## src/rtl/pipelined_addsub_flags_if.sv

```systemverilog
// -----------------------------------------------------------------------------
// pipelined_addsub_flags_if
//
// Purpose:
//   Bundles the operand-side and result-side handshakes of the pipelined
//   adder/subtractor into one interface.
//
// Handshake rule (both sides): a beat transfers on a rising clk edge when
//   valid and ready are both 1 in the cycle before that edge. The producer
//   of a beat owns valid and the payload; the receiver owns ready.
//
// Signals:
//   in_valid, in_ready       operand beat handshake
//   in_x, in_y  [WIDTH]      operands
//   in_sub                   0: add, 1: subtract
//   in_cin                   carry-in used for add only
//   out_valid, out_ready     result beat handshake
//   out_z       [WIDTH]      result
//   out_carry, out_sign, out_parity, out_zero, out_overflow   result flags
//
// Modports:
//   master  - the environment side (operand producer + result consumer)
//   slave   - the arithmetic block
// -----------------------------------------------------------------------------
interface pipelined_addsub_flags_if #(
    parameter int WIDTH = 16
);
    logic             in_valid;
    logic             in_ready;
    logic [WIDTH-1:0] in_x;
    logic [WIDTH-1:0] in_y;
    logic             in_sub;
    logic             in_cin;

    logic             out_valid;
    logic             out_ready;
    logic [WIDTH-1:0] out_z;
    logic             out_carry;
    logic             out_sign;
    logic             out_parity;
    logic             out_zero;
    logic             out_overflow;

    modport master (
        output in_valid, in_x, in_y, in_sub, in_cin, out_ready,
        input  in_ready, out_valid, out_z, out_carry, out_sign,
               out_parity, out_zero, out_overflow
    );

    modport slave (
        input  in_valid, in_x, in_y, in_sub, in_cin, out_ready,
        output in_ready, out_valid, out_z, out_carry, out_sign,
               out_parity, out_zero, out_overflow
    );
endinterface

```

## src/rtl/pipelined_addsub_flags.sv

```systemverilog
// -----------------------------------------------------------------------------
// pipelined_addsub_flags
//
// Purpose:
//   Pipelined WIDTH-bit adder/subtractor. Each of the NSTG = WIDTH/CHUNK
//   stages adds one CHUNK-bit slice and registers its carry into the next
//   stage. A final output register holds the result together with its
//   carry/sign/parity/zero/overflow flags. A beat accepted at edge N appears
//   on the outputs after edge N+NSTG when the consumer does not stall.
//
// Parameters:
//   WIDTH  operand/result width, a multiple of CHUNK and >= CHUNK
//   CHUNK  bits added per stage
//   The interface instance connected to bus must use the same WIDTH.
//
// Ports:
//   clk   rising-edge clock
//   rst   synchronous, active-high reset; clears every stage and output
//   bus   slave side of pipelined_addsub_flags_if (operand and result
//         valid/ready handshakes, operands, result, flags)
//
// Flow control:
//   The whole pipeline moves as one unit: adv = ~out_valid | out_ready.
//   When adv is low every register (valid bits, data, carries, outputs)
//   holds, so the presented result is stable while the consumer stalls.
//   in_ready is adv itself, so accept and emit can share a cycle.
// -----------------------------------------------------------------------------
module pipelined_addsub_flags #(
    parameter int WIDTH = 16,
    parameter int CHUNK = 4
) (
    input  logic                     clk,
    input  logic                     rst,
    pipelined_addsub_flags_if.slave  bus
);
    localparam int NSTG = WIDTH / CHUNK;
    localparam int LST  = NSTG - 1;

    // ---------------------------------------------------------------------
    // Stage registers. Stage k holds the operands, the partial sum with
    // slices 0..k filled in, and the carry out of slice k.
    // The y operand is stored already conditionally inverted (y'), so the
    // stages never look at the sub flag; it travels along only so the
    // overflow rule at the end can tell add from subtract.
    // ---------------------------------------------------------------------
    logic             r_vld [NSTG];
    logic [WIDTH-1:0] r_x   [NSTG];
    logic [WIDTH-1:0] r_yp  [NSTG];
    logic [WIDTH-1:0] r_sum [NSTG];
    logic             r_c   [NSTG];
    logic             r_sub [NSTG];

    // Output register
    logic             r_out_valid;
    logic [WIDTH-1:0] r_out_z;
    logic             r_out_carry;
    logic             r_out_sign;
    logic             r_out_parity;
    logic             r_out_zero;
    logic             r_out_overflow;

    // Stage inputs (what each stage sees before its edge) and its results
    logic             w_st_vld  [NSTG];
    logic [WIDTH-1:0] w_st_x    [NSTG];
    logic [WIDTH-1:0] w_st_yp   [NSTG];
    logic [WIDTH-1:0] w_st_sum  [NSTG];
    logic             w_st_cin  [NSTG];
    logic             w_st_sub  [NSTG];
    logic [CHUNK:0]   w_slice   [NSTG];
    logic [WIDTH-1:0] w_nxt_sum [NSTG];

    logic             w_adv;
    logic             w_accept;

    // Final-sum flag terms
    logic [WIDTH-1:0] w_fin_z;
    logic             w_x_msb;
    logic             w_y_msb;
    logic             w_ovf;

    assign w_adv    = ~r_out_valid | bus.out_ready;
    assign w_accept = bus.in_valid & w_adv;

    // ---------------------------------------------------------------------
    // Stage input selection and per-slice addition
    // ---------------------------------------------------------------------
    always_comb begin
        // Stage 0 takes the operand beat directly. Subtract is x + ~y + 1,
        // so the initial carry is forced to 1 and cin is ignored.
        w_st_vld[0] = w_accept;
        w_st_x[0]   = bus.in_x;
        w_st_yp[0]  = bus.in_sub ? ~bus.in_y : bus.in_y;
        w_st_sum[0] = '0;
        w_st_cin[0] = bus.in_sub | bus.in_cin;
        w_st_sub[0] = bus.in_sub;

        for (int k = 1; k < NSTG; k++) begin
            w_st_vld[k] = r_vld[k-1];
            w_st_x[k]   = r_x[k-1];
            w_st_yp[k]  = r_yp[k-1];
            w_st_sum[k] = r_sum[k-1];
            w_st_cin[k] = r_c[k-1];
            w_st_sub[k] = r_sub[k-1];
        end

        for (int k = 0; k < NSTG; k++) begin
            // CHUNK+1 bit result: the top bit is the carry into slice k+1
            w_slice[k] = {1'b0, w_st_x[k][k*CHUNK +: CHUNK]}
                       + {1'b0, w_st_yp[k][k*CHUNK +: CHUNK]}
                       + {{CHUNK{1'b0}}, w_st_cin[k]};
            w_nxt_sum[k] = w_st_sum[k];
            w_nxt_sum[k][k*CHUNK +: CHUNK] = w_slice[k][CHUNK-1:0];
        end
    end

    // ---------------------------------------------------------------------
    // Flags from the completed sum in the last stage
    // ---------------------------------------------------------------------
    assign w_fin_z = r_sum[LST];
    assign w_x_msb = r_x[LST][WIDTH-1];
    // Recover the original y MSB from the stored y'
    assign w_y_msb = r_sub[LST] ? ~r_yp[LST][WIDTH-1] : r_yp[LST][WIDTH-1];
    // Signed overflow: operands that can overflow (same sign for add,
    // opposite sign for sub) and a result whose sign differs from x.
    assign w_ovf   = (r_sub[LST] ? (w_x_msb != w_y_msb) : (w_x_msb == w_y_msb))
                   & (w_fin_z[WIDTH-1] != w_x_msb);

    // ---------------------------------------------------------------------
    // Pipeline and output registers
    // ---------------------------------------------------------------------
    always_ff @(posedge clk) begin
        if (rst) begin
            for (int k = 0; k < NSTG; k++) begin
                r_vld[k] <= 1'b0;
                r_x[k]   <= '0;
                r_yp[k]  <= '0;
                r_sum[k] <= '0;
                r_c[k]   <= 1'b0;
                r_sub[k] <= 1'b0;
            end
            r_out_valid    <= 1'b0;
            r_out_z        <= '0;
            r_out_carry    <= 1'b0;
            r_out_sign     <= 1'b0;
            r_out_parity   <= 1'b0;
            r_out_zero     <= 1'b0;
            r_out_overflow <= 1'b0;
        end else if (w_adv) begin
            for (int k = 0; k < NSTG; k++) begin
                r_vld[k] <= w_st_vld[k];
                r_x[k]   <= w_st_x[k];
                r_yp[k]  <= w_st_yp[k];
                r_sum[k] <= w_nxt_sum[k];
                r_c[k]   <= w_slice[k][CHUNK];
                r_sub[k] <= w_st_sub[k];
            end
            // Bubbles load don't-care data here; consumers look only at
            // beats with out_valid set.
            r_out_valid    <= r_vld[LST];
            r_out_z        <= w_fin_z;
            r_out_carry    <= r_c[LST];
            r_out_sign     <= w_fin_z[WIDTH-1];
            r_out_parity   <= ~^w_fin_z;
            r_out_zero     <= (w_fin_z == '0);
            r_out_overflow <= w_ovf;
        end
    end

    assign bus.in_ready     = w_adv;
    assign bus.out_valid    = r_out_valid;
    assign bus.out_z        = r_out_z;
    assign bus.out_carry    = r_out_carry;
    assign bus.out_sign     = r_out_sign;
    assign bus.out_parity   = r_out_parity;
    assign bus.out_zero     = r_out_zero;
    assign bus.out_overflow = r_out_overflow;

endmodule

```

## src/flat_wrapper.sv

```systemverilog
// flat-port wrapper written by rule: the top's interface ports become plain ports
module pipelined_addsub_flags_flat 
#(
    parameter int WIDTH = 16,
    parameter int CHUNK = 4
)
  (clk, rst, bus_in_valid, bus_in_x, bus_in_y, bus_in_sub, bus_in_cin, bus_out_ready, bus_in_ready, bus_out_valid, bus_out_z, bus_out_carry, bus_out_sign, bus_out_parity, bus_out_zero, bus_out_overflow);
  pipelined_addsub_flags_if #(.WIDTH(WIDTH)) bus_i ();
  input  logic clk;
  input  logic rst;
  input wire logic [$bits(bus_i.in_valid)-1:0] bus_in_valid;
  input wire logic [$bits(bus_i.in_x)-1:0] bus_in_x;
  input wire logic [$bits(bus_i.in_y)-1:0] bus_in_y;
  input wire logic [$bits(bus_i.in_sub)-1:0] bus_in_sub;
  input wire logic [$bits(bus_i.in_cin)-1:0] bus_in_cin;
  input wire logic [$bits(bus_i.out_ready)-1:0] bus_out_ready;
  output wire logic [$bits(bus_i.in_ready)-1:0] bus_in_ready;
  output wire logic [$bits(bus_i.out_valid)-1:0] bus_out_valid;
  output wire logic [$bits(bus_i.out_z)-1:0] bus_out_z;
  output wire logic [$bits(bus_i.out_carry)-1:0] bus_out_carry;
  output wire logic [$bits(bus_i.out_sign)-1:0] bus_out_sign;
  output wire logic [$bits(bus_i.out_parity)-1:0] bus_out_parity;
  output wire logic [$bits(bus_i.out_zero)-1:0] bus_out_zero;
  output wire logic [$bits(bus_i.out_overflow)-1:0] bus_out_overflow;
  assign bus_i.in_valid = bus_in_valid;
  assign bus_i.in_x = bus_in_x;
  assign bus_i.in_y = bus_in_y;
  assign bus_i.in_sub = bus_in_sub;
  assign bus_i.in_cin = bus_in_cin;
  assign bus_i.out_ready = bus_out_ready;
  assign bus_in_ready = bus_i.in_ready;
  assign bus_out_valid = bus_i.out_valid;
  assign bus_out_z = bus_i.out_z;
  assign bus_out_carry = bus_i.out_carry;
  assign bus_out_sign = bus_i.out_sign;
  assign bus_out_parity = bus_i.out_parity;
  assign bus_out_zero = bus_i.out_zero;
  assign bus_out_overflow = bus_i.out_overflow;
  pipelined_addsub_flags #(.WIDTH(WIDTH), .CHUNK(CHUNK)) u_core (.clk(clk), .rst(rst), .bus(bus_i));
endmodule
```

## config.mk

```make
export PLATFORM = asap7
export DESIGN_NAME = pipelined_addsub_flags_flat
export DESIGN_NICKNAME = d
export VERILOG_FILES = /design/src/rtl/pipelined_addsub_flags_if.sv /design/src/rtl/pipelined_addsub_flags.sv /design/src/flat_wrapper.sv
export SDC_FILE = /design/constraint.sdc
export NUM_CORES = 1
export LEC_CHECK = 0
export ABC_CLOCK_PERIOD_IN_PS = 405
export BUFFER_PORTS_ARGS = -buffer_cell BUFx2_ASAP7_75t_R
export CAP_MARGIN = 10
export CORE_MARGIN = 2
export CORE_UTILIZATION = 51
export CORNER = TC
export DETAILED_ROUTE_END_ITERATION = 6
export PLACE_DENSITY = 0.72
export SKIP_LAST_GASP = 1
export SLEW_MARGIN = 10
export SYNTH_ARGS = -nofsm -noshare
export SYNTH_HDL_FRONTEND = slang
export SYNTH_SLANG_ARGS = --single-unit
```

## constraint.sdc

```tcl
# times in ps, capacitances in fF
create_clock -name clk -period 405 [get_ports clk]
set_input_delay 81 -clock clk [delete_from_list [all_inputs] [get_ports clk]]
set_output_delay 81 -clock clk [all_outputs]
set_load 3 [all_outputs]
```

==> results.toml, run 1 <==
[power]
ir_worst_vdd_mv = 2.69
p_switching_uw = 208
p_leak_uw = 0.0798
p_clk_share_pct = 43.1
p_int_uw = 717
pwr-share-seq_pct = 43.5
powerDensity_nw_per_um2 = 10600
power_frac_comb_pct = 13.4
netSwitchingFraction_pct = 22.4

[finish]
n_antenna_cell = 0
layout.nets = 654
final_cell_area_um2 = 87.7
drive_gt1_share_pct = 43.7
area_growth_pct = 13.4

[routing]
drt.antenna.violating_nets = 0
vias_per_cell = 6.42
first_pass_iters = 4
vias = 4542
drt_iter0_drc = 176
post_drt_wl_per_cell_um = 1.68
route.detailed.drc = 0
wirelength_um = 1190

[cts]
cts_max_level = 4
postCtsHoldBufs = 0
clockBufferDepth = 2
postCtsSetupRepairBufs = 0
clock_sinks = 119
cts_resized = 0
cts_root_buffer = "BUFx4"
cts_buffers = 17
clk_pin_slew_worst_paths_ps = 14
cts_tree = "done"
clk_latency_ps = 85

[logic_synthesis]
ys_seq_elements = 119
yosys.cell_count.top_type = "DFFHQNx1"
yosysWarningCount = 1
yosys.area.top_type = "DFFHQNx1"
synth_area_um2 = 77.3
syn_area_per_cell_um2 = 0.139
synth-compound-area-share_pct = 18.9
yosysSeqAreaShare_pct = 44.9
synth_comb_area_leader = "compound AO/OA/AOI/OAI gates"
synth_flop_cell = "DFFHQNx1"
synth_common_cells = "DFFHQNx1 (119), OA211x2 (109), NAND2x1 (99)"
syn_inst = 556
synth_fa_ha_area_share_pct = 4.43
synthSimpleGateAreaFrac_pct = 14.2
synth-async-reset-ratio_pct = 0
yosysUniqueCellTypes = 30
synth_nets = 605
synth.area.top_cells = "DFFHQNx1 (45%), OA211x2 (16%), NAND2x1 (11%)"
synth_top_area_share_pct = 44.9
synth_xor_area_share_pct = 8.48

[placed_design]
dp_hpwl_um = 862
io_buffers = 60
placed_cell_area_um2 = 82.2
finalWeightedCongestion = 0.528

[critical_path]
cpMaxStageDelayCell = "DFFHQNx1"
cp_data_required_time_ps = 324
crit_chain = "NOR2x2, INVx4, BUFx2"
worstPathArrival_ps = 282
cp-end-kind = "primary output"
crit_fanout = 48
max_stage_delay_ps = 69
cp_top_family = "buffers and inverters"
cp_num_buf_inv = 2
crit_type = "flop to primary output"
startpoint_type = "flop"

[grt]
grt_pass1_vias = 4261
grt_overflow = 0
grt_max_degree = 94
grt_pass1_wl_um = 1960
track_usage_pct = 5.63

[die]
start_util_pct = 51.9
die-area_um2 = 266
die_w_um = 16.3
ios = 61
core_region_area_um2 = 149
die_h_um = 16.3
std_cell_rows = 45

[timing]
layout_min_cycle_time_ps = 363
final.period_utilization_pct = 89.7
slew_headroom_pct = 38.3
setup_viol = 0
fmaxAchievable_mhz = 2750
drv_slew = 0
worst_slew_pin_slew_ps = 198
hold_violations = 0
finalClockSkew_ps = 7.35
rsz0062_at_grt = "no"
setup_tns_ps = 0

[status]
status = "finished clean"

[job]
cap_violations = 0

[hold_path]
hp-class = "input pin to flop"
==> metal layers <==
| metal | global-route usage [%] | wire [µm] | share of wire, % |
|---|---|---|---|
| M7 | 0 | 0 | 0 |
| M6 | 0 | 0 | 0 |
| M5 | 2.26 | 45 | 3.8 |
| M4 | 3.11 | 107 | 9.0 |
| M3 | 10.1 | 538 | 45 |
| M2 | 12.3 | 501 | 42 |
==> worst paths after layout <==
kind                   startpoint              endpoint  slack [ps]  cells past startpoint
max          u_core.bus.out_valid          bus_in_ready          42                      3
min                           rst  u_core.bus.out_valid           8                      2
max reg2reg     u_core.r_x[2][12]   u_core.r_sum[0][63]         114                      8
min reg2reg       u_core.r_vld[3]  u_core.bus.out_valid          50                      1
==> cells by family after synthesis <==
| group | Yosys count |
|---|---|
| xor gates and xnor gates | 40 |
| DFF | 119 |
| and+or+nand+nor | 123 |
| AOI/OAI and AO/OA | 125 |
| adders and majority gates | 20 |
| buffers and inverters | 129 |
==> final cells by class <==
class                   instances  area [µm²]
well taps                      90        2.62
inverters                      90        3.99
clock inverters                 4       0.292
clock buffers                  28        5.15
repair buffers                 69        5.34
fillers                       780        61.3
multi-input cells             308        35.6
flip-flops and latches        119        34.7
==> worst register-to-register path: cells and delay by family (launching register included) <==
family | cells | stage delay (ps)
buffers and inverters | 2 | 34
AO/OA/AOI/OAI | 1 | 26
adder cells (fa/ha/maj) | 3 | 100
flip-flops | 1 | 50
XOR/XNOR | 2 | 71
==> layout by cell type, fill, tap and decap left out, types with 4 or more instances in the layout <==
cell | synthesis | layout
NAND2x1 | 99 | 99
XNOR2x2 | 19 | 19
BUFx2 | 33 | 64
XNOR2x1 | 9 | 9
DFFHQNx1 | 119 | 119
BUFx3 | 5 | 6
AND2x2 | 4 | 4
OA211x2 | 109 | 109
FAx1 | 11 | 11
MAJx2 | 9 | 9
XOR2x2 | 11 | 11
AO22x1 | 5 | 5
INVx1 | 89 | 88
BUFx10 | 0 | 20
OR2x2 | 11 | 11
INVx3 | 0 | 4
==> registers in the layout, summed over array words and instances (netlist names), 4 cells and up <==
| name | cells |
|---|---|
| u_core.r_yp | 25 |
| u_core.r_sum | 40 |
| u_core.r_vld | 4 |
| u_core.bus.out_z | 15 |
| u_core.r_c | 4 |
| u_core.r_x | 25 |
==> power by group through the flow <==
| stage | sequential [µW] | combinational [µW] | clock, µW |
|---|---|---|---|
| 2_1_floorplan | 410 | 107 | 0 |
| 6_report | 402 | 124 | 399 |
| 3_5_place_dp | 412 | 125 | 0 |
| 3_3_place_gp | 412 | 123 | 0 |
| 5_1_grt | 403 | 131 | 414 |
| 4_1_cts | 403 | 125 | 402 |
==> through the flow <==
stage / util, % / worst slack, ps / cells / power (µW) / hold WS, ps
final: 58.9 / 41.5 / 708 / 925 / 7.66
after global routing: 58.9 / 28.7 / 708 / 949 / 2.91
after CTS: 58.9 / 44.8 / 708 / 930 / 7.45
after detailed placement: 55.2 / 54.9 / 676 / 537 / 55.0
after global placement: 55.2 / 61.0 / 676 / 535 / 54.5
after floorplan: - / 54.7 / 556 / 517 / 53.1
Power figures use the tool's default switching activity.
==> run 2, diff against run 1 <==
- CORE_MARGIN: 2 -> 1
==> run 2 against run 1 <==
  * Combinational power barely moved
  * Register-to-register slack barely moved
  * Setup slack improved by 25 ps
==> results.toml, run 2 (synthesis gave the netlist of run 1 again) <==
[status]
status = "finished clean"

[power]
p_clk_share_pct = 44.6
netSwitchingFraction_pct = 21.7
powerDensity_nw_per_um2 = 10800
p_int_uw = 744
ir_worst_vdd_mv = 3.53
p_leak_uw = 0.0799
p_switching_uw = 206
pwr-share-seq_pct = 42.3
power_frac_comb_pct = 13.0

[die]
die_h_um = 14.3
die-area_um2 = 205
core_region_area_um2 = 149
start_util_pct = 51.9
ios = 61
die_w_um = 14.3
std_cell_rows = 45

[cts]
clock_sinks = 119
clk_pin_slew_worst_paths_ps = 13
postCtsSetupRepairBufs = 0
clockBufferDepth = 2
postCtsHoldBufs = 0
cts_buffers = 17
cts_resized = 0
cts_tree = "done"
cts_root_buffer = "BUFx4"
cts_max_level = 4
clk_latency_ps = 82

[finish]
layout.nets = 650
nFillCells = 750
final_cell_area_um2 = 87.8
n_antenna_cell = 0
multiInputGateArea_um2 = 35.6
drive_gt1_share_pct = 43.3
layout_common_cells = "DFFHQNx1 (119), OA211x2 (109), NAND2x1 (99)"
largestRegisters = "u_core.r_sum (40), u_core.r_x (25), u_core.r_yp (25)"
instances_no_fill = 704
final_common_cell = "DFFHQNx1"
area_growth_pct = 13.5
largest_reg_flops = 40
seqCellArea_um2 = 34.7
top_register = "u_core.r_sum"

[routing]
drt.antenna.violating_nets = 0
first_pass_iters = 4
drt_iter0_drc = 203
vias_per_cell = 6.44
route.detailed.drc = 0
wirelength_um = 1120
vias = 4533
post_drt_wl_per_cell_um = 1.59

[placed_design]
place_inst = 672
io_buffers = 60
dp_hpwl_um = 759
finalWeightedCongestion = 0.534
placed_cell_area_um2 = 82.0

[grt]
grt_overflow = 0
grt_max_degree = 94
track_usage_pct = 7.05
grt_pass1_wl_um = 1900
grt_pass1_vias = 4164

[timing]
setup_tns_ps = 0
slew_headroom_pct = 25.7
rsz0062_at_grt = "no"
hold_violations = 0
fmaxAchievable_mhz = 2950
final.period_utilization_pct = 83.6
worst_slew_pin_slew_ps = 238
setup_viol = 0
layout_min_cycle_time_ps = 339
finalClockSkew_ps = 4.95
drv_slew = 0

[critical_path]
crit_fanout = 45
r2r_start = "u_core.r_x[0][4]"
cp_num_buf_inv = 2
cpMaxStageDelayCell = "DFFHQNx1"
worstPathArrival_ps = 258
crit_chain = "NOR2x2, INVx4, BUFx2"
cp_top_family = "buffers and inverters"
cp-startpoint = "u_core.bus.out_valid"
cp_data_required_time_ps = 324
cp-end-kind = "primary output"
startpoint_type = "flop"
rrSetupSlack_ps = 115
max_stage_delay_ps = 64
crit_type = "flop to primary output"

[hold_path]
hp-class = "input pin to flop"
min-delay-start = "rst"

[job]
cap_violations = 0
-- run 2: cell types whose count changed in the layout (fill, tap and decap cells not counted), sizes merged --
| cell | previous run | this run |
|---|---|---|
| BUF | 97 | 95 |
| INV | 94 | 92 |
-- run 2: layout make-up --
type                    count  area share [%]
multi-input cells         308            40.5
flip-flops and latches    119            39.5
clock buffers              30            6.48
repair buffers             65            5.75
inverters                  90            4.55
well taps                  90            2.99
clock inverters             2           0.166
-- run 2: worst paths after layout --
path	depth (start not counted)	to
min	2	u_core.bus.out_valid
max	3	bus_in_ready
min reg2reg	1	u_core.bus.out_valid
max reg2reg	8	u_core.r_sum[0][23]
-- run 2: routing by layer --
| layer | vias to the layer above | wire length [µm] | track usage [%] |
|---|---|---|---|
| M1 | 1871 | - | - |
| M2 | 2442 | 468 | 15.8 |
| M3 | 178 | 519 | 12.6 |
| M4 | 42 | 88 | 3.15 |
| M5 | 0 | 42 | 3.21 |
| M6 | 0 | 0 | 0 |
| M7 | - | 0 | 0 |
-- run 2: power by group through the flow --
stage,combinational (µW),clock (µW),sequential [µW]
2_1_floorplan,107,0,410
3_3_place_gp,123,0,412
3_5_place_dp,124,0,412
4_1_cts,125,428,402
5_1_grt,130,441,403
6_report,124,424,402
-- run 2: worst reg2reg max path, stage delays in order, from the launching register on --
cell      delay, ps
DFFHQNx1         49
INVx1            17
FAx1             28
INVx1            18
FAx1             41
FAx1             32
XNOR2x2          36
XNOR2x2          34
AO22x1           26
-- run 2: per-stage QoR --
| step | util, % | power, µW | hold slack (ps) | setup slack [ps] |
|---|---|---|---|---|
| finish | 58.9 | 950 | 13.7 | 66.5 |
| global route | 58.9 | 975 | 7.64 | 47.5 |
| CTS | 58.9 | 955 | 10.6 | 58.8 |
| detailed placement | 55.0 | 536 | 56.5 | 56.8 |
| global placement | 55.0 | 535 | 57.2 | 60.8 |
| floorplan | - | 517 | 53.1 | 54.7 |
==> run 3, diff against run 2 <==
- ABC_CLOCK_PERIOD_IN_PS: 405 -> 320
- clock period: 405 -> 320 ps (I/O delays scaled with it)
==> run 3 against run 2 <==
  * Routed wire length is 1.8% higher
  * Worst hold slack worse by 4.9 ps
  * Critical path depth stayed put
  * Largest cell class unchanged
  * Critical endpoint unchanged
  * Count of clock-buffer cells in the layout is 3 lower
==> results.toml, run 3 (synthesis gave the netlist of run 1 again) <==
[status]
status = "finished clean"

[critical_path]
crit_fanout = 19
crit_type = "flop to primary output"
cp-end-kind = "primary output"
cp_top_family = "flip-flops"
crit_chain = "NOR2x2, INVx8, BUFx2"
cp_num_buf_inv = 2
cp_data_required_time_ps = 256
cpMaxStageDelayCell = "DFFHQNx1"
worstPathArrival_ps = 240
startpoint_type = "flop"
max_stage_delay_ps = 63

[cts]
cts_max_level = 4
cts_tree = "done"
clockBufferDepth = 2
clk_pin_slew_worst_paths_ps = 14
clk_latency_ps = 86
cts_buffers = 17
cts_root_buffer = "BUFx4"
clock_sinks = 119

[timing]
hold_violations = 0
rsz0062_at_grt = "no"
setup_tns_ps = 0
finalClockSkew_ps = 8.66
drv_slew = 0
fmaxAchievable_mhz = 3290
slew_headroom_pct = 34.5
worst_slew_pin_slew_ps = 210
setup_viol = 0
layout_min_cycle_time_ps = 304
final.period_utilization_pct = 94.9

[power]
ir_worst_vdd_mv = 3.64
powerDensity_nw_per_um2 = 12800
p_leak_uw = 0.0806

[finish]
n_antenna_cell = 0
area_growth_pct = 13.5
finalCoreUtilization_pct = 59.0
drive_gt1_share_pct = 44.0
top_register = "u_core.r_sum"
layout.nets = 661
final_common_cell = "DFFHQNx1"
largest_reg_flops = 40
layout_common_cells = "DFFHQNx1 (119), OA211x2 (109), NAND2x1 (99)"
largestRegisters = "u_core.r_sum (40), u_core.r_x (25), u_core.r_yp (25)"

[routing]
route.m3.wl_um = 529
vias = 4603
top_layer = "M5"
vias_per_cell = 6.47
drt_iter0_drc = 184
post_drt_wl_per_cell_um = 1.60
wl_m2_um = 469
first_pass_iters = 4
wirelength_um = 1140
drt.antenna.violating_nets = 0
route.detailed.drc = 0
dr_wl_m4_um = 99

[grt]
grt_overflow = 0
grt_max_degree = 94
track_usage_pct = 7.10
grt_pass1_vias = 4313
grt_pass1_wl_um = 1910

[die]
die_h_um = 14.3
die_w_um = 14.3
std_cell_rows = 45
die-area_um2 = 205
ios = 61
start_util_pct = 51.9
core_region_area_um2 = 149

[placed_design]
finalWeightedCongestion = 0.527
dp_hpwl_um = 798
io_buffers = 60

[job]
cap_violations = 0

[hold_path]
hp-class = "input pin to flop"
-- run 3: where the power goes --
| part | internal (µW) | total, µW | leakage [µW] | switching (µW) |
|---|---|---|---|---|
| Combinational | 92.0 | 158 | 0.0472 | 66.5 |
| Clock | 288 | 452 | 0.00674 | 164 |
| Sequential | 489 | 509 | 0.0266 | 20.9 |
-- run 3: final timing paths --
check	startpoint	end	slack [ps]	cells after the start
max	u_core.bus.out_valid	bus_in_ready	16	3
min	rst	u_core.bus.out_valid	9	3
max reg2reg	u_core.r_x[2][12]	u_core.r_sum[0][63]	36	8
min reg2reg	u_core.r_vld[3]	u_core.bus.out_valid	57	1
-- run 3: repair_timing --
action                                  in CTS  in global routing
setup buffers                                0                  1
cloned                                       0                  1
hold endpoints to repair                     1                  0
endpoints found under the setup margin       1                  1
resized for setup                            1                  2
hold buffers                                 1                  0
pin swaps                                    0                  1
-- run 3: layout make-up --
cell class                      instances  area (µm²)
Inverter                               90        4.05
Timing Repair Buffer                   75        6.02
Timing Repair inverter                  1      0.0875
Tap cell                               90        2.62
Sequential cell                       119        34.7
Multi-Input combinational cell        308        35.6
Clock buffer                           27        4.67
Fill cell                             759        61.1
Clock inverter                          1      0.0729
-- run 3: layer usage --
layer | global-route usage [%] | vias to the layer above
M1 | - | 1887
M5 | 2.79 | 0
M2 | 15.4 | 2460
M4 | 3.52 | 46
M6 | 0 | 0
M3 | 13.2 | 210
M7 | 0 | -
-- run 3: worst min-delay path: stages --
cell and delay, ps:
BUFx2 13, BUFx2 19, AOI21x1 10
-- run 3: per-stage QoR --
step / total power [µW] / hold slack, ps / area, µm² / setup slack [ps] / instances
after global routing: 1150 / 4.78 / 87.8 / 5.26 / 711
after global placement: 678 / 58.3 / 82.8 / 17.1 / 680
after floorplan: 656 / 53.1 / 77.5 / 0.108 / 556
after CTS: 1130 / 9.92 / 87.6 / 3.98 / 709
after detailed placement: 681 / 57.4 / 82.8 / 14.8 / 680
final: 1120 / 8.79 / 87.8 / 16.3 / 711
